The PDK used here is ASAP7 with modified .lib files: the timing, capacitance and power values were changed, while the .lef, .gds and wire RC files are unchanged. All results below are for the modified .lib, and differ from what the original PDK gives.

==> config.mk <==
export PLATFORM = asap7
export DESIGN_NAME = enc_prio_rr
export DESIGN_NICKNAME = d
export VERILOG_FILES = /design/src/rtl/enc_prio_rr.sv
export SDC_FILE = /design/constraint.sdc
export NUM_CORES = 1
export LEC_CHECK = 0
export BUFFER_PORTS_ARGS = -buffer_cell BUFx2_ASAP7_75t_R
export CAP_MARGIN = 20
export CORE_AREA = 1 1 5.1 5.3
export CORNER = TC
export CTS_CLUSTER_SIZE = 16
export DETAILED_ROUTE_END_ITERATION = 8
export DIE_AREA = 0 0 6.1 6.3
export PLACE_DENSITY = 0.72
export SYNTH_ARGS = -nofsm -noshare
export SYNTH_HDL_FRONTEND = slang
export SYNTH_SLANG_ARGS = --single-unit
export TC_NLDM_LIB_FILES = /design/modified/asap7sc7p5t_AO_RVT_TT_nldm_211120.lib /design/modified/asap7sc7p5t_INVBUF_RVT_TT_nldm_220122.lib /design/modified/asap7sc7p5t_OA_RVT_TT_nldm_211120.lib /design/modified/asap7sc7p5t_SIMPLE_RVT_TT_nldm_211120.lib /design/modified/asap7sc7p5t_SEQ_RVT_TT_nldm_220123.lib
==> constraint.sdc <==
# times in ps, capacitances in fF
create_clock -name clk -period 170 [get_ports clk]
set_input_delay 17 -clock clk [delete_from_list [all_inputs] [get_ports clk]]
set_output_delay 17 -clock clk [all_outputs]
set_load 1 [all_outputs]
==> src/rtl/enc_prio_rr.sv <==
// Registered N-to-log2(N) request encoder with fixed-priority or round-robin
// arbitration, a multi-request flag and a one-entry valid/ready output stage.
module enc_prio_rr #(
    parameter  int unsigned N  = 8,
    parameter  int unsigned RR = 0,
    localparam int unsigned W  = $clog2(N)
) (
    input  logic         clk,
    input  logic         rst_n,
    input  logic         en_n,
    input  logic [N-1:0] req,
    output logic [W-1:0] y,
    output logic         valid,
    output logic         multi,
    input  logic         out_ready
);

    logic [W-1:0] ptr;
    logic [W-1:0] ptr_nxt;
    logic [W-1:0] win;
    logic         found;
    logic         any;
    logic         many;
    logic         load;
    int unsigned  j;

    assign any  = |req;
    assign many = (req & (req - N'(1))) != '0;
    assign load = !en_n && (!valid || out_ready);

    always_comb begin
        win   = '0;
        found = 1'b0;
        j     = 0;
        if (RR == 0) begin
            // ascending scan: the last (highest) set index wins
            for (int unsigned i = 0; i < N; i++) begin
                if (req[i]) win = W'(i);
            end
        end else begin
            // scan starting at ptr, wrapping at N rather than 2**W
            for (int unsigned k = 0; k < N; k++) begin
                j = 32'(ptr) + k;
                if (j >= N) j = j - N;
                if (!found && req[j]) begin
                    win   = W'(j);
                    found = 1'b1;
                end
            end
        end
        ptr_nxt = (win == W'(N - 1)) ? '0 : win + W'(1);
    end

    always_ff @(posedge clk or negedge rst_n) begin
        if (!rst_n) begin
            y     <= '0;
            valid <= 1'b0;
            multi <= 1'b0;
            ptr   <= '0;
        end else if (load) begin
            if (any) begin
                y     <= win;
                valid <= 1'b1;
                multi <= many;
                if (RR != 0) ptr <= ptr_nxt;
            end else begin
                y     <= '0;
                valid <= 1'b0;
                multi <= 1'b0;
            end
        end else if (valid && out_ready) begin
            y     <= '0;
            valid <= 1'b0;
            multi <= 1'b0;
        end
    end

endmodule

==> asap7_excerpts/config.mk <==
# Some lines of asap7/config.mk
# A value set with ?= is a default, which the design's own settings replace.
export DONT_USE_CELLS          = *x1p*_ASAP7* *xp*_ASAP7*
export DONT_USE_CELLS          += SDF* ICG*
export IO_PLACER_H             ?= M4
export IO_PLACER_V             ?= M5
export PLACE_DENSITY ?= 0.60
export MIN_ROUTING_LAYER       ?= M2
export MIN_CLK_ROUTING_LAYER   ?= M4
export MAX_ROUTING_LAYER       ?= M7
==> asap7_excerpts/tech.lef <==
# Some lines of asap7/lef/asap7_tech_1x_201209.lef
LAYER M1
  TYPE ROUTING ;
  DIRECTION VERTICAL ;
  PITCH 0.036 ;
  WIDTH 0.018 ;
END M1
LAYER M2
  TYPE ROUTING ;
  DIRECTION HORIZONTAL ;
  WIDTH 0.018 ;
  PITCH 0.045 0.036 ;
END M2
LAYER M3
  TYPE ROUTING ;
  DIRECTION VERTICAL ;
  PITCH 0.036 ;
  WIDTH 0.018 ;
END M3
LAYER M4
  TYPE ROUTING ;
  DIRECTION HORIZONTAL ;
  PITCH 0.048 ;
  WIDTH 0.024 ;
END M4
LAYER M5
  TYPE ROUTING ;
  DIRECTION VERTICAL ;
  PITCH 0.048 ;
  WIDTH 0.024 ;
END M5
LAYER M6
  TYPE ROUTING ;
  DIRECTION HORIZONTAL ;
  PITCH 0.064 ;
  WIDTH 0.032 ;
END M6
LAYER M7
  TYPE ROUTING ;
  DIRECTION VERTICAL ;
  PITCH 0.064 ;
  WIDTH 0.032 ;
  TYPE ROUTING ;
  DIRECTION VERTICAL ;
END M7
# Some lines of asap7/lef/asap7sc7p5t_28_R_1x_220121a.lef
SITE asap7sc7p5t
  CLASS CORE ;
  SIZE 0.054 BY 0.270 ;
END asap7sc7p5t
==> asap7_excerpts/setRC.tcl <==
# Some lines of asap7/setRC.tcl
# kohm/um and fF/um, for estimates until the routed wires are extracted.
set_layer_rc -layer M2 -resistance 4.62311E-02 -capacitance 1.84542E-01
set_layer_rc -layer M3 -resistance 3.63251E-02 -capacitance 1.53955E-01
set_layer_rc -layer M4 -resistance 2.03083E-02 -capacitance 1.89434E-01
set_layer_rc -layer M5 -resistance 1.93005E-02 -capacitance 1.71593E-01
set_layer_rc -layer M6 -resistance 1.18619E-02 -capacitance 1.76146E-01
set_layer_rc -layer M7 -resistance 1.25311E-02 -capacitance 1.47030E-01
set_wire_rc -signal -resistance 3.23151E-02 -capacitance 1.73323E-01
set_wire_rc -clock -resistance 5.13971E-02 -capacitance 1.44549E-01
==> asap7_excerpts/modified/cells.lib <==
/* Modified .lib (not the original ASAP7 values) */
/* Excerpt of the modified library that the flow read. Cells: for some kinds of gate, the type with
   the most total area after synthesis of run 1. Some cells of the worst setup path after synthesis
   of run 1 are included. Delay tables are given for some arcs of that path, cut to the rows and
   columns near its slews and loads. Where several tables fit an arc's edges, the slowest sets its
   delay; tables that set no delay on this path are left out. The other tables are samples, cut to
   their first index points. All files have the units and conditions of the first. Everything else
   is left out. */
/* /design/modified/asap7sc7p5t_AO_RVT_TT_nldm_211120.lib (modified) */
library (asap7sc7p5t_AO_RVT_TT_nldm_211120) {
  delay_model : table_lookup;
  capacitive_load_unit (1,ff);
  leakage_power_unit : "1pW";
  time_unit : "1ps";
  voltage_unit : "1V";
  input_threshold_pct_fall : 50;
  input_threshold_pct_rise : 50;
  nom_voltage : 0.7;
  output_threshold_pct_fall : 50;
  output_threshold_pct_rise : 50;
  slew_lower_threshold_pct_fall : 10;
  slew_lower_threshold_pct_rise : 10;
  slew_upper_threshold_pct_fall : 90;
  slew_upper_threshold_pct_rise : 90;
  lu_table_template (delay_template_7x7_x1) {
    variable_1 : input_net_transition;
    variable_2 : total_output_net_capacitance;
  }
  power_lut_template (power_template_7x7_x1) {
    variable_1 : input_transition_time;
    variable_2 : total_output_net_capacitance;
  }
  cell (AO21x1_ASAP7_75t_R) {
    area : 0.08748;
    leakage_power () {
      value : 148.026;
    }
    pin (Y) {
      direction : output;
      function : "(A1 * A2) + (B)";
      timing () {
        related_pin : "B";
        timing_sense : positive_unate;
        timing_type : combinational;
        when : "(!A1 * A2)";
        cell_fall (delay_template_7x7_x1) {
          index_1 ("10, 20, 40, 80");
          index_2 ("0.72, 1.44, 2.88");
          values ( \
            "26.0289, 29.6297, 35.8406", \
            "29.0485, 32.6253, 38.8465", \
            "34.1512, 37.8486, 44.1709", \
            "41.4758, 45.3447, 51.8655" \
          );
        }
      }
      internal_power () {
        related_pin : "B";
        when : "(!A1 * !A2)";
        rise_power (power_template_7x7_x1) {
          index_1 ("5, 10, 20");
          index_2 ("0.72, 1.44, 2.88");
          values ( \
            "0.0737826, 0.076742, 0.0791648", \
            "0.0707458, 0.073538, 0.0760499", \
            "0.0677703, 0.0701236, 0.0732935" \
          );
        }
      }
    }
    pin (A1) {
      direction : input;
      capacitance : 0.422579;
    }
    pin (A2) {
      direction : input;
      capacitance : 0.433215;
    }
    pin (B) {
      direction : input;
      capacitance : 0.43376;
    }
  }
  cell (AO22x1_ASAP7_75t_R) {
    area : 0.13122;
    pin (Y) {
      direction : output;
      function : "(A1 * A2) + (B1 * B2)";
      timing () {
        related_pin : "A2";
        timing_sense : positive_unate;
        timing_type : combinational;
        when : "(A1 * !B1 * B2)";
        cell_fall (delay_template_7x7_x1) {
          index_1 ("10, 20, 40");
          index_2 ("0.72, 1.44, 2.88");
          values ( \
            "30.6019, 34.4918, 41.0551", \
            "33.583, 37.4667, 44.0192", \
            "39.0815, 42.9997, 49.5706" \
          );
        }
      }
    }
    pin (A1) {
      direction : input;
      capacitance : 0.283697;
    }
    pin (A2) {
      direction : input;
      capacitance : 0.310518;
    }
    pin (B1) {
      direction : input;
      capacitance : 0.301668;
    }
    pin (B2) {
      direction : input;
      capacitance : 0.321816;
    }
  }
}
/* /design/modified/asap7sc7p5t_INVBUF_RVT_TT_nldm_220122.lib (modified) */
library (asap7sc7p5t_INVBUF_RVT_TT_nldm_211120) {
  lu_table_template (delay_template_7x7_x1) {
    variable_1 : input_net_transition;
    variable_2 : total_output_net_capacitance;
  }
  power_lut_template (power_template_7x7_x1) {
    variable_1 : input_transition_time;
    variable_2 : total_output_net_capacitance;
  }
  cell (BUFx2_ASAP7_75t_R) {
    area : 0.0729;
    leakage_power () {
      value : 110.505;
    }
    pin (Y) {
      direction : output;
      function : "A";
      timing () {
        related_pin : "A";
        timing_sense : positive_unate;
        timing_type : combinational;
        cell_fall (delay_template_7x7_x1) {
          index_1 ("5, 10, 20");
          index_2 ("1.44, 2.88, 5.76");
          values ( \
            "12.5589, 14.632, 18.2107", \
            "13.7049, 15.7928, 19.3719", \
            "16.2073, 18.237, 21.7705" \
          );
        }
      }
    }
    pin (A) {
      direction : input;
      capacitance : 0.406052;
    }
  }
  cell (INVx1_ASAP7_75t_R) {
    area : 0.04374;
    leakage_power () {
      value : 83.3888;
    }
    pin (Y) {
      direction : output;
      function : "!A";
      timing () {
        related_pin : "A";
        timing_sense : negative_unate;
        timing_type : combinational;
        cell_rise (delay_template_7x7_x1) {
          index_1 ("5, 10, 20");
          index_2 ("0.72, 1.44");
          values ( \
            "7.87415, 11.219", \
            "9.91727, 13.2421", \
            "13.2162, 17.4062" \
          );
        }
      }
      internal_power () {
        related_pin : "A";
        rise_power (power_template_7x7_x1) {
          index_1 ("5, 10, 20");
          index_2 ("0.72, 1.44");
          values ( \
            "0.0668668, 0.0686164", \
            "0.0639303, 0.0655809", \
            "0.0629008, 0.0639441" \
          );
        }
      }
    }
    pin (A) {
      direction : input;
      capacitance : 0.613729;
    }
  }
}
/* /design/modified/asap7sc7p5t_OA_RVT_TT_nldm_211120.lib (modified) */
library (asap7sc7p5t_OA_RVT_TT_nldm_211120) {
  lu_table_template (delay_template_7x7_x1) {
    variable_1 : input_net_transition;
    variable_2 : total_output_net_capacitance;
  }
  cell (OA211x2_ASAP7_75t_R) {
    area : 0.11664;
    leakage_power () {
      value : 152.108;
    }
    pin (Y) {
      direction : output;
      function : "(A1 * B * C) + (A2 * B * C)";
      timing () {
        related_pin : "A1";
        timing_sense : positive_unate;
        timing_type : combinational;
        cell_rise (delay_template_7x7_x1) {
          index_1 ("5, 10, 20");
          index_2 ("1.44, 2.88, 5.76");
          values ( \
            "16.1505, 18.7208, 23.0121", \
            "17.0155, 19.589, 23.8753", \
            "18.9156, 21.4798, 25.7534" \
          );
        }
      }
    }
    pin (A1) {
      direction : input;
      capacitance : 0.439283;
    }
    pin (A2) {
      direction : input;
      capacitance : 0.465217;
    }
    pin (B) {
      direction : input;
      capacitance : 0.354431;
    }
    pin (C) {
      direction : input;
      capacitance : 0.364009;
    }
  }
}
/* /design/modified/asap7sc7p5t_SIMPLE_RVT_TT_nldm_211120.lib (modified) */
library (asap7sc7p5t_SIMPLE_RVT_TT_nldm_211120) {
  lu_table_template (delay_template_7x7_x1) {
    variable_1 : input_net_transition;
    variable_2 : total_output_net_capacitance;
  }
  cell (AND2x2_ASAP7_75t_R) {
    area : 0.08748;
    leakage_power () {
      value : 154.28;
    }
    pin (Y) {
      direction : output;
      function : "(A * B)";
      timing () {
        related_pin : "A";
        timing_sense : positive_unate;
        timing_type : combinational;
        cell_rise (delay_template_7x7_x1) {
          index_1 ("5, 10, 20");
          index_2 ("1.44, 2.88");
          values ( \
            "19.033, 22.5426", \
            "20.2194, 23.7184", \
            "22.4805, 25.9736" \
          );
        }
      }
    }
    pin (A) {
      direction : input;
      capacitance : 0.449493;
    }
    pin (B) {
      direction : input;
      capacitance : 0.489479;
    }
  }
  cell (MAJx3_ASAP7_75t_R) {
    area : 0.1458;
    leakage_power () {
      value : 247.801;
    }
    pin (Y) {
      direction : output;
      function : "(A * B) + (A * C) + (B * C)";
      timing () {
        related_pin : "A";
        timing_sense : positive_unate;
        timing_type : combinational;
        cell_rise (delay_template_7x7_x1) {
          index_1 ("5, 10");
          index_2 ("1.44, 2.88");
          values ( \
            "19.778, 22.3066", \
            "20.9896, 23.5154" \
          );
        }
      }
    }
    pin (A) {
      direction : input;
      capacitance : 0.638809;
    }
    pin (B) {
      direction : input;
      capacitance : 1.20784;
    }
    pin (C) {
      direction : input;
      capacitance : 1.02563;
    }
  }
  cell (NOR2x1_ASAP7_75t_R) {
    area : 0.08748;
    pin (Y) {
      direction : output;
      function : "(!A * !B)";
      timing () {
        related_pin : "A";
        timing_sense : negative_unate;
        timing_type : combinational;
        cell_fall (delay_template_7x7_x1) {
          index_1 ("20, 40, 80");
          index_2 ("2.88, 5.76");
          values ( \
            "25.1307, 36.183", \
            "33.1167, 44.5858", \
            "44.6021, 59.9829" \
          );
        }
      }
    }
    pin (A) {
      direction : input;
      capacitance : 1.12152;
    }
    pin (B) {
      direction : input;
      capacitance : 1.13924;
    }
  }
  cell (NOR2x2_ASAP7_75t_R) {
    area : 0.1458;
    leakage_power () {
      value : 162.485;
    }
    pin (Y) {
      direction : output;
      function : "(!A * !B)";
    }
    pin (A) {
      direction : input;
      capacitance : 2.16248;
    }
    pin (B) {
      direction : input;
      capacitance : 2.29693;
    }
  }
  cell (OR3x1_ASAP7_75t_R) {
    area : 0.08748;
    leakage_power () {
      value : 115.58;
    }
    pin (Y) {
      direction : output;
      function : "(A) + (B) + (C)";
      timing () {
        related_pin : "A";
        timing_sense : positive_unate;
        timing_type : combinational;
        cell_rise (delay_template_7x7_x1) {
          index_1 ("5, 10");
          index_2 ("0.72, 1.44");
          values ( \
            "13.1717, 16.2013", \
            "14.8306, 17.8546" \
          );
        }
      }
    }
    pin (A) {
      direction : input;
      capacitance : 0.538273;
    }
    pin (B) {
      direction : input;
      capacitance : 0.503286;
    }
    pin (C) {
      direction : input;
      capacitance : 0.503547;
    }
  }
  cell (TIEHIx1_ASAP7_75t_R) {
    area : 0.04374;
    leakage_power () {
      value : 0.832991;
    }
    pin (H) {
      direction : output;
      function : "1";
    }
  }
}
/* /design/modified/asap7sc7p5t_SEQ_RVT_TT_nldm_220123.lib (modified) */
library (asap7sc7p5t_SEQ_RVT_TT_nldm_220123) {
  lu_table_template (delay_template_7x7) {
    variable_1 : input_net_transition;
    variable_2 : total_output_net_capacitance;
  }
  power_lut_template (passive_power_template_7x1) {
    variable_1 : input_transition_time;
  }
  cell (DFFASRHQNx1_ASAP7_75t_R) {
    area : 0.37908;
    leakage_power () {
      value : 305.868;
    }
    pin (QN) {
      direction : output;
      function : "IQN";
      timing () {
        related_pin : "CLK";
        timing_sense : non_unate;
        timing_type : rising_edge;
        cell_rise (delay_template_7x7) {
          index_1 ("5, 10");
          index_2 ("1.44, 2.88, 5.76");
          values ( \
            "35.013, 40.301, 49.0474", \
            "36.0813, 41.3728, 50.1198" \
          );
        }
      }
    }
    pin (CLK) {
      direction : input;
      capacitance : 0.388835;
      internal_power () {
        when : "(!D * !RESETN * !SETN * !QN)";
        rise_power (passive_power_template_7x1) {
          index_1 ("5, 10, 20");
          values ( \
            "0.176229, 0.174311, 0.17109" \
          );
        }
      }
    }
    pin (D) {
      direction : input;
      capacitance : 0.47181;
    }
    pin (RESETN) {
      direction : input;
      capacitance : 0.621424;
    }
    pin (SETN) {
      direction : input;
      capacitance : 0.906738;
    }
    ff (IQN,IQNN) {
      clear : "!SETN";
      clocked_on : "CLK";
      next_state : "!D";
      preset : "!RESETN";
    }
  }
}
The following results are with the modified .lib, not the original.
Use of the excerpt's cells after synthesis of run 1
cells by type
  cell             count  area of all instances (um^2)
  DFFASRHQNx1      5      1.895
  AO21x1           7      0.612
  INVx1            9      0.394
  BUFx2            4      0.292
  AO22x1           2      0.262
  OR3x1            3      0.262
  OA211x2          2      0.233
  MAJx3            1      0.146
  NOR2x2           1      0.146
  AND2x2           1      0.087
  NOR2x1           1      0.087
  TIEHIx1          1      0.044
  other types (8)  10     1.079
  all cells        47     5.540

Worst setup path after synthesis of run 1, arc by arc
OpenSTA, ideal clock, no wires.

start of the path
  path kind = register -> register
  clock arrival at the launching flip-flop = 0.0 ps

arc by arc
  cell         timing arc  edge in and out  input transition (ps)  fanout  output load (fF)  arc delay (ps)  arrival at the output (ps)
  DFFASRHQNx1  CLK->QN     rise->rise       0.0                    3       2.12              36.4            36.4
  NOR2x1       A->Y        rise->fall       20.1                   3       3.16              26.2            62.7
  AO21x1       B->Y        fall->fall       33.0                   3       0.95              33.5            96.2
  AO22x1       A2->Y       fall->fall       14.0                   1       0.43              30.2            126.4
  AO21x1       B->Y        fall->fall       11.3                   1       0.41              24.8            151.3
  BUFx2        A->Y        fall->fall       9.3                    1       0.47              12.1            163.4

at the end point
  arrival time = 163.4 ps
  required time = 165.5 ps
  path slack = 2.1 ps

The following results are with the modified .lib, not the original.
==> results by group, run 1 <==
Timing
  – Fin crit share: 95.95%
  – Relative slew slack: between 80% and 90%
  – Fmax: slightly above 6 GHz
  – Worst-Margin Slew: 41.29 ps
  – RSZ-0062 raised after global routing: no
  – Min Tclk post-route: 163.1 ps
  – Endpoints failing setup: 0
  – Clock skew: ~0.83 ps
  – Final Hold Viols: 0
  – Fin Setup TNS: 0 ps
  – Final max-slew violation count: 0

Pwr
  – Share of power burned in combinational logic: between 30% and 40%
  – Pleak: 0.005316 uW
  – Cell-internal power: between 50 and 60 uW
  – Flop pwr share: 28.4%
  – Maximum vdd drop: roughly 2200 uV
  – Clock power share: a little under two fifths
  – Tot Pwr: between 80 and 90 uW
  – Psw: approximately 27 uW
  – Switching portion of total power: between 30% and 40%
  – Pwr/cell area: around 11000 nW/um^2

Floorplan
  – Rows: 15
  – DIE AREA: 38.43 um^2
  – IO Pins: 17
  – Die width: between 6 and 7 um
  – Die height: about 6.3 um
  – Initial Util: between 30 and 40%
  – Core ar.: 16.40 um^2

Placement
  – RD Place Congestion: ~0.49
  – Hpwl dp: roughly 93 um
  – IO Port Bufs: 16

Synth
  – Mean Syn Cell Area: approximately 0.12 um^2
  – Cell with the most instances after synthesis: INVx1
  – Distinct cells, synth: 20
  – Warnings from Yosys: 1
  – Async set-or-reset flop fraction in the synthesized netlist: 100.0%
  – Yosys reg bits: 5
  – Synth area leaders: DFFASRHQNx1 34%, AO21x1 11%, INVx1 7.1%
  – Mapped Cells: 47
  – Synth area leader: DFFASRHQNx1
  – Yosys top cell area share: roughly 34%
  – Post-synthesis sequential area ratio: between 30% and 40%
  – Most frequent cells after synthesis: 9 x INVx1, 7 x AO21x1, 5 x DFFASRHQNx1
  – Main flop type after synthesis: DFFASRHQNx1
  – Synthesized cell area: 5.540 um^2

Run
  – Max-cap violations: 0

Detailed routing
  – M3 wire length: 48 um
  – Antenna Nets Post-Route: 0
  – M4 WL post-DR: approximately 15 um
  – DRT iter0 DRCs: 1
  – TritonRoute pass-1 iters: 2
  – Via Count: approximately 460
  – DRT M2 WL: 30 um
  – Final wirelength: 103 um
  – Post-DR wirelength/cell: between 1 and 1.5 um
  – DRC: 0
  – Vias per inst: 4.505

Clock tree
  – Total CTS buffers: 3
  – CTS tree: built
  – Clock sink count: 5
  – CTS resizes: 0
  – Worst-Skew Late Latency: 22 ps
  – Max clock buf depth: 2
  – Clk slew on worst S/H paths: 7 ps
  – Root buf cell: BUFx2
  – H-Tree Depth: 1

Run status
  – Status: complete, no violations

GRT
  – Total grt overflow: 0
  – Largest net degree at the start of global routing: 7
  – First-pass GRT wire length: 174 um
  – Vias in the first global route: 475
  – Tot GR Track Use: under 10%

Critical path
  – Worst setup EP type: flip-flop
  – Reg2reg start: valid$_DFFE_PN0P_
  – Crit Path Category: reg2reg
  – Reg2Reg Depth: 4
  – Critical Path Fanout Max: 3
  – CP Data Arrival Time: between 150 and 200 ps
  – Worst r2r dst: y[0]$_DFFE_PN0P_
  – CP Launch Type: flip-flop
  – CP required: 188 ps
  – Internal reg-to-reg setup slack: about 7 ps

Cells and area
  – # nets final: 84
  – # diodes: 0
  – Share of layout cells above drive strength 1: between 40% and 50%
  – P&R area growth vs syn: 46.06%
  – Final core occ: ~49%
  – Fillcell total: roughly 110

Min path
  – Hold Crit Class: in2async
## cell type report
type | count | area, um^2 | share of cell area, %
clock buffers | 4 | 0.2916 | 3.604
well taps | 30 | 0.8748 | 10.81
multi-input cells | 26 | 2.770 | 34.23
repair buffers | 21 | 1.589 | 19.64
tie cells | 5 | 0.2187 | 2.703
flip-flops and latches | 5 | 1.895 | 23.42
inverters | 10 | 0.4520 | 5.586
## how the worst max path moves through the flow
stage,from,to,slack (ps)
2_1_floorplan,valid$_DFFE_PN0P_,y[0]$_DFFE_PN0P_,2
3_3_place_gp,req[3],multi$_DFFE_PN0P_,6
3_5_place_dp,req[3],multi$_DFFE_PN0P_,5
4_1_cts,valid$_DFFE_PN0P_,y[0]$_DFFE_PN0P_,6
5_1_grt,valid$_DFFE_PN0P_,y[0]$_DFFE_PN0P_,2
6_report,valid$_DFFE_PN0P_,y[0]$_DFFE_PN0P_,7
## flip-flops by register name, summed over array words and instances (netlist names)
signal  flops
valid       1
y           3
multi       1
## placed cells by master, fill, tap and decap left out
cell type / count
BUFx2: 21
INVx1: 9
AO21x1: 7
DFFASRHQNx1: 5
TIEHIx1: 5
BUFx3: 4
OR3x1: 3
OA211x2: 2
AO22x1: 2
OR4x1: 2
OR2x2: 2
INVx2: 1
NOR2x1: 1
NOR2x2: 1
AOI211x1: 1
MAJx2: 1
MAJx3: 1
OA21x2: 1
AO221x1: 1
AND2x2: 1
## critical path, cell delays in order, from the launching register on
cell and delay, ps:
DFFASRHQNx1 37, NOR2x1 27, AO21x1 36, AO22x1 31
AO21x1 26
## power groups by stage
stage                     Combinational (uW)  Clock (uW)  Sequential [uW]
after floorplan                         17.7           0             24.8
after global routing                    31.0        35.5             24.8
final                                   28.9        33.0             24.6
after detailed placement                29.0           0             24.8
after CTS                               29.3        33.9             24.7
after global placement                  28.5           0             24.8
## metrics by stage
stage	instances	hold WS, ps	worst slack, ps	area [um^2]
floorplan	51	3.879	2.123	5.715
global placement	96	15.73	5.542	7.727
detailed placement	96	15.92	4.705	7.727
CTS	101	1.457	5.661	8.092
global route	101	1.572	1.527	8.092
finish	101	1.922	6.885	8.092
## metal layers
layer / GRT usage [%] / part of all wire [%]
M7: 0 / 0
M6: 0 / 0
M5: 2.829 / 7.8
M4: 2.752 / 15
M3: 6.835 / 47
M2: 5.973 / 29
## repair_timing
item	CTS	global route
setup buffers	0	0
hold endpoints to repair	5	0
hold buffers	1	0
## kinds of logic (layout without fill, tap and decap cells)
family          count (synthesis)  after routing  share of synthesized area [%]
buf+inv                        15             35                          15.00
simple gates                   10             10                          17.37
compound gates                 14             14                          27.63
flops                           5              5                          34.21
other cells                     1              5                         0.7895
fa+ha+maj                       2              2                          5.000
No activity file was read; power rests on OpenSTA's default activity.
==> run 2: changes to the inputs <==
==> constraint.sdc (replaced) <==
# times in ps, capacitances in fF
create_clock -name clk -period 130 [get_ports clk]
set_input_delay 13 -clock clk [delete_from_list [all_inputs] [get_ports clk]]
set_output_delay 13 -clock clk [all_outputs]
set_load 1 [all_outputs]
The following results are with the modified .lib, not the original.
==> results by group, run 2 (synthesis gave the netlist of run 1 again) <==
Placement
  – RD Place Congestion: 0.4868 (-0.84%)
  – Hpwl dp: 92.90 um (-0.21%)
  – Dpl cells: 101 (+5.2%)
  – IO Port Bufs: 16 (unchanged)

GRT
  – First-pass GRT wire length: 168 um (-3.4%)
  – Largest net degree at the start of global routing: 7 (unchanged)
  – Vias in the first global route: 487 (+2.5%)
  – Tot GR Track Use: 3.585% (-0.11 points)
  – Total grt overflow: 0 (unchanged)

Pwr
  – Maximum vdd drop: 2825 uV (+28%)
  – Pleak: 0.006006 uW (+13%)
  – Pwr/cell area: 13490 nW/um^2 (+26%)
  – Tot Pwr: 117.6 uW (+36%)

Cells and area
  – Most frequent cells in the layout: 22 x BUFx2, 9 x INVx1, 8 x BUFx3
  – # diodes: 0 (unchanged)
  – Largest register FFs: 3 (unchanged)
  – Fillcell total: 93 (-14%)
  – Most common cell after layout, fill and taps aside: BUFx2
  – Largest regs: y (3), multi (1), valid (1)
  – # nets final: 90 (+7.1%)
  – P&R area growth vs syn: 57.38%
  – Final core occ: 53.16% (+3.8 points)
  – Share of layout cells above drive strength 1: 54.55% (+5.2 points)
  – Post-Layout Cell Count: 107 (+5.9%)
  – Biggest register: y

Timing
  – Post-route worst hold slack: 7.921 ps (+5.999 ps)
  – Fmax: 6.686 GHz (+9.1%)
  – RSZ-0062 raised after global routing: yes
  – Relative slew slack: 91.61% (+4.5 points)
  – Final Hold Viols: 0 (unchanged)
  – Final worst slack: -19.58 ps (-26.46 ps)
  – Clock skew: 0.7068 ps (-0.1265 ps)
  – Endpoints failing setup: 4 (+4)
  – Worst-Margin Slew: 26.85 ps (-14.43 ps)
  – Min Tclk post-route: 149.6 ps (-13.54 ps)
  – Fin crit share: 115.1% (+19 points)
  – Fin Setup TNS: -52.17 ps (-52.17 ps)
  – Final max-slew violation count: 0 (unchanged)

Min path
  – Hold Crit Class: in2async

Run status
  – Status: complete, but fails checks
  – Failing checks: negative setup slack

Floorplan
  – Die width: 6.100 um (unchanged)
  – Rows: 15 (unchanged)
  – Die height: 6.300 um (unchanged)
  – IO Pins: 17 (unchanged)
  – Core ar.: 16.40 um^2 (unchanged)
  – DIE AREA: 38.43 um^2 (unchanged)
  – Initial Util: 33.78% (unchanged)

Clock tree
  – Clock sink count: 5 (unchanged)
  – Setup bufs post-CTS: 0 (unchanged)
  – Total CTS buffers: 3 (unchanged)
  – CTS tree: built
  – Worst-Skew Late Latency: 22 ps (about the same)
  – H-Tree Depth: 1 (unchanged)
  – Root buf cell: BUFx2
  – Clk slew on worst S/H paths: 7 ps (about the same)
  – Max clock buf depth: 2 (unchanged)

Detailed routing
  – DRC: 0 (unchanged)
  – Antenna Nets Post-Route: 0 (unchanged)
  – DRT iter0 DRCs: 9 (+8)
  – Vias per inst: 4.477 (-0.63%)
  – Final wirelength: 101 um (-1.9%)
  – TritonRoute pass-1 iters: 2 (unchanged)
  – Post-DR wirelength/cell: 0.9439 um (-7.4%)
  – Via Count: 479 (+5.3%)

Critical path
  – Critical Path Fanout Max: 3 (unchanged)
  – Worst setup EP type: flip-flop
  – CP required: 147 ps (-40 ps)
  – Crit Path Category: reg2reg
  – CP Launch Type: flip-flop
  – CP Data Arrival Time: 167 ps (-14 ps)

Run
  – Max-cap violations: 0 (unchanged)
## run 2: final cells by class
cell class | count | area (um^2) | area share, %
clock buffers | 4 | 0.2916 | 3.344
inverters | 10 | 0.4520 | 5.184
multi-input cells | 26 | 2.829 | 32.44
flip-flops and latches | 5 | 1.895 | 21.74
well taps | 30 | 0.8748 | 10.03
tie cells | 5 | 0.2187 | 2.508
repair buffers | 27 | 2.158 | 24.75
## run 2: report_power, final
group          internal, uW  leakage [uW]  switching [uW]
combinational          23.4       0.00483            19.0
sequential             29.7      0.000954            2.86
clock                  27.8      0.000221            14.8
total                  80.9       0.00601            36.7
## run 2: repair_timing
action,in CTS,in global routing
hold buffers,2,0
resized for setup,0,0
setup endpoints to repair,4,4
gates cloned,0,0
hold endpoints to repair,5,0
pin swaps,1,0
## run 2: per-layer routing
layer / up-vias / GRT usage [%] / part of all wire, % / routed length, um
M2: 238 / 5.176 / 31 / 31
M3: 22 / 6.672 / 45 / 45
M7: - / 0 / 0 / 0
M4: 10 / 3.211 / 16 / 16
M5: 0 / 2.829 / 6.9 / 7
M6: 0 / 0 / 0 / 0
M1: 209 / - / - / -
## run 2: worst paths after layout
| path | from | end | slack, ps | depth (start not counted) |
|---|---|---|---|---|
| max reg2reg | valid$_DFFE_PN0P_ | y[0]$_DFFE_PN0P_ | -20 | 4 |
| min | rst_n | multi$_DFFE_PN0P_ | 8 | 3 |
| min reg2reg | y[1]$_DFFE_PN0P_ | y[1]$_DFFE_PN0P_ | 58 | 2 |
| max in group asynchronous | rst_n | y[0]$_DFFE_PN0P_ | 113 | 3 |
| min in group clk | en_n | valid$_DFFE_PN0P_ | 26 | 3 |
| max | valid$_DFFE_PN0P_ | y[0]$_DFFE_PN0P_ | -20 | 4 |
## run 2: metrics by stage
step	instance area [um^2]	worst slack [ps]
after CTS	8.719	-21.05
after global routing	8.719	-26.59
after detailed placement	8.281	-26.07
final	8.719	-19.58
after global placement	8.281	-25.24
after floorplan	5.788	-32.23
## run 2: worst max-delay path, stage by stage (launching register included)
cell and delay, ps:
DFFASRHQNx1 42, NOR2x2 16, AO21x1 30, AO22x1 31, AO21x1 26
==> run 3: changes to the inputs <==
--- a/config.mk
+++ b/config.mk
@@ -5,6 +5,7 @@
 export SDC_FILE = /design/constraint.sdc
 export NUM_CORES = 1
 export LEC_CHECK = 0
+export ABC_AREA = 1
 export BUFFER_PORTS_ARGS = -buffer_cell BUFx2_ASAP7_75t_R
 export CAP_MARGIN = 20
 export CORE_AREA = 1 1 5.1 5.3
@@ -12,7 +13,7 @@
 export CTS_CLUSTER_SIZE = 16
 export DETAILED_ROUTE_END_ITERATION = 8
 export DIE_AREA = 0 0 6.1 6.3
-export PLACE_DENSITY = 0.72
+export PLACE_DENSITY = 0.73
 export SYNTH_ARGS = -nofsm -noshare
 export SYNTH_HDL_FRONTEND = slang
 export SYNTH_SLANG_ARGS = --single-unit
The following results are with the modified .lib, not the original.
==> results by group, run 3 <==
Run status
  – Status: complete, no violations

Placement
  – Dpl cells: 98 (-3.0%)
  – Hpwl dp: 94 um (+1.2%)
  – RD Place Congestion: 0.4626 (-5.0%)
  – Setup WS pre-CTS: 3.477 ps (+29.55 ps)
  – IO Port Bufs: 16 (unchanged)

Detailed routing
  – Via Count: 474 (-1.0%)
  – M4 WL post-DR: 17 um (+6.3%)
  – TritonRoute pass-1 iters: 1 (-1)
  – DRT iter0 DRCs: 0 (-9)
  – M3 wire length: 44 um (-2.2%)
  – Final wirelength: 100 um (-0.99%)
  – Post-DR wirelength/cell: 0.9524 um (+0.90%)
  – DRT M2 WL: 29 um (-6.5%)
  – DRC: 0 (unchanged)
  – Vias per inst: 4.514 (+0.84%)
  – Antenna Nets Post-Route: 0 (unchanged)

Critical path
  – CP Data Arrival Time: 135 ps (-32 ps)
  – CP Launch Type: flip-flop
  – Crit Path Category: reg2reg
  – Crit path cell chain: OA21x2 -> AO21x1 -> OAI22x1
  – Worst setup EP type: flip-flop
  – Critical Path Fanout Max: 4 (+1)
  – Reg2Reg Depth: 3 (-1)
  – CP bufs+invs: 0 (unchanged)
  – CP required: 139 ps (-8 ps)
  – Slowest stage delay, CP: 42 ps (about the same)
  – Crit-path slowest cell: DFFASRHQNx1
  – Stages on worst setup path: 3 (-1)
  – Delay-heaviest family, CP: compound AO/OA/AOI/OAI gates

Cells and area
  – Share of layout cells above drive strength 1: 49.33% (-5.2 points)
  – Most frequent cells in the layout: 23 x BUFx2, 9 x INVx1, 7 x OAI21x1
  – Largest regs: y (3), multi (1), valid (1)
  – Final core occ: 52.44% (-0.71 points)
  – # nets final: 88 (-2.2%)
  – # diodes: 0 (unchanged)
  – P&R area growth vs syn: 50.89%
  – Fillcell total: 110 (+18%)
  – Biggest register: y
  – Largest register FFs: 3 (unchanged)
  – Most common cell after layout, fill and taps aside: BUFx2
  – Post-Layout Cell Count: 105 (-1.9%)

GRT
  – Vias in the first global route: 511 (+4.9%)
  – Tot GR Track Use: 3.873% (+0.29 points)
  – First-pass GRT wire length: 182 um (+8.3%)
  – Largest net degree at the start of global routing: 6 (-1)
  – Total grt overflow: 0 (unchanged)

Synth
  – Async set-or-reset flop fraction in the synthesized netlist: 100.0% (unchanged)
  – Post-synthesis sequential area ratio: 33.25% (-0.96 points)
  – Warnings from Yosys: 1 (unchanged)
  – Largest family of logic cells by synthesized area: compound AO/OA/AOI/OAI gates
  – Synthesized cell area: 5.701 um^2 (+2.9%)
  – Main flop type after synthesis: DFFASRHQNx1
  – Yosys top cell area share: 33.25% (-0.96 points)
  – Mean Syn Cell Area: 0.1239 um^2 (+5.1%)
  – Simple-Gate Fraction of Synth Area: 21.23% (+3.9 points)
  – Adder-cell share of the synthesized area: 0% (-5.0 points)
  – Cell with the most instances after synthesis: INVx1
  – Distinct cells, synth: 16 (-20%)
  – Most frequent cells after synthesis: 9 x INVx1, 7 x OAI21x1, 5 x DFFASRHQNx1
  – Synth area leaders: DFFASRHQNx1 33%, OAI21x1 14%, OAI22x1 7.7%
  – Synth area leader: DFFASRHQNx1
  – Yosys reg bits: 5 (unchanged)
  – Compound-Gate Fraction of Synth Area: 34.78% (+7.2 points)
  – XOR/XNOR Fraction of Synth Area: 0% (unchanged)
  – Mapped Cells: 46 (-2.1%)

Clock tree
  – Max clock buf depth: 2 (unchanged)
  – Worst-Skew Late Latency: 22 ps (about the same)
  – CTS tree: built
  – H-Tree Depth: 1 (unchanged)
  – Total CTS buffers: 3 (unchanged)
  – Root buf cell: BUFx2
  – Clock sink count: 5 (unchanged)
  – Clk slew on worst S/H paths: 8 ps (about the same)

Floorplan
  – Initial Util: 34.76% (+0.98 points)
  – Core ar.: 16.40 um^2 (unchanged)
  – IO Pins: 17 (unchanged)
  – Die height: 6.300 um (unchanged)
  – Die width: 6.100 um (unchanged)
  – Rows: 15 (unchanged)
  – DIE AREA: 38.43 um^2 (unchanged)

Timing
  – RSZ-0062 raised after global routing: no
  – Worst-Margin Slew: 47.47 ps (+20.62 ps)
  – Final Hold Viols: 0 (unchanged)
  – Final worst slack: 3.725 ps (+23.30 ps)
  – Fin crit share: 97.13% (-18 points)
  – Relative slew slack: 85.17% (-6.4 points)
  – Fmax: 7.919 GHz (+18%)
  – Min Tclk post-route: 126.3 ps (-23.30 ps)
  – Fin Setup TNS: 0 ps (+52.17 ps)
  – Clock skew: 1.064 ps (+0.3569 ps)
  – Final max-slew violation count: 0 (unchanged)
  – Endpoints failing setup: 0 (-4)

Min path
  – Hold Crit Class: in2async

Pwr
  – Maximum vdd drop: 3021 uV (+6.9%)
  – Pleak: 0.005860 uW (-2.4%)
  – Pwr/cell area: 13390 nW/um^2 (-0.69%)

Run
  – Max-cap violations: 0 (unchanged)
run 3: changes by cell type in the layout (fill, tap and decap cells not counted), moves of 3 or more:
cell,before,now
OAI21x1,0,7
BUFx3,8,2
AO21x1,7,1
OA21x2,1,4
OAI22x1,0,3
NAND2x1,0,3
run 3: tightest hold or removal path, delay by kind of cell:
| kind | cells | cell delay [ps] |
|---|---|---|
| buf+inv | 3 | 33 |
run 3: kinds of logic after synthesis:
logic type,Yosys count
AOI/OAI and AO/OA,17
buffers and inverters,12
DFF,5
other,1
and+or+nand+nor,11
run 3: metrics by stage:
stage                     hold WS (ps)  instance area [um^2]  total power [uW]
after detailed placement         12.14                 8.092             71.44
after global routing             7.230                 8.602             122.1
after floorplan                -0.1208                 5.876             54.12
after CTS                        7.523                 8.602             116.3
final                            7.524                 8.602             115.2
after global placement           11.98                 8.092             70.68
run 3: path summary, 6_finish.rpt:
check / startpoint / endpoint / slack [ps]
worst max-delay path: valid$_DFFE_PN0P_ / y[0]$_DFFE_PN0P_ / 4
worst min-delay path: rst_n / y[2]$_DFFE_PN0P_ / 8
worst max register to register: valid$_DFFE_PN0P_ / y[0]$_DFFE_PN0P_ / 4
worst min register to register: y[1]$_DFFE_PN0P_ / y[1]$_DFFE_PN0P_ / 33
max in group asynchronous: rst_n / y[1]$_DFFE_PN0P_ / 113
min in group clk: en_n / valid$_DFFE_PN0P_ / 9
run 3: what timing repair did:
action	4_1_cts	5_1_grt
hold buffers	3	0
setup buffers	0	0
hold endpoints to repair	6	0
resized for setup	0	0
run 3: metal layers:
layer	vias to the layer above	global-route usage (%)	share of wire, %
M7	-	0	0
M6	0	0	0
M5	0	3.156	9.0
M4	12	3.440	17
M3	26	6.672	44
M2	236	6.198	29
M1	200	-	-
run 3: final cells by class:
class | count | area (um^2) | area share, %
multi-input combinational | 28 | 3.193 | 37.12
sequential | 5 | 1.895 | 22.03
timing repair buffer | 21 | 1.560 | 18.14
tap | 30 | 0.8748 | 10.17
inverter | 12 | 0.5686 | 6.610
clock buffer | 4 | 0.2916 | 3.390
tie | 5 | 0.2187 | 2.542
run 3: where the power goes:
part           leakage, uW  switching [uW]  internal [uW]
Sequential        0.000941            4.15           28.9
Clock             0.000221            15.5           27.9
Combinational      0.00470            21.0           17.8
Total              0.00586            40.6           74.6
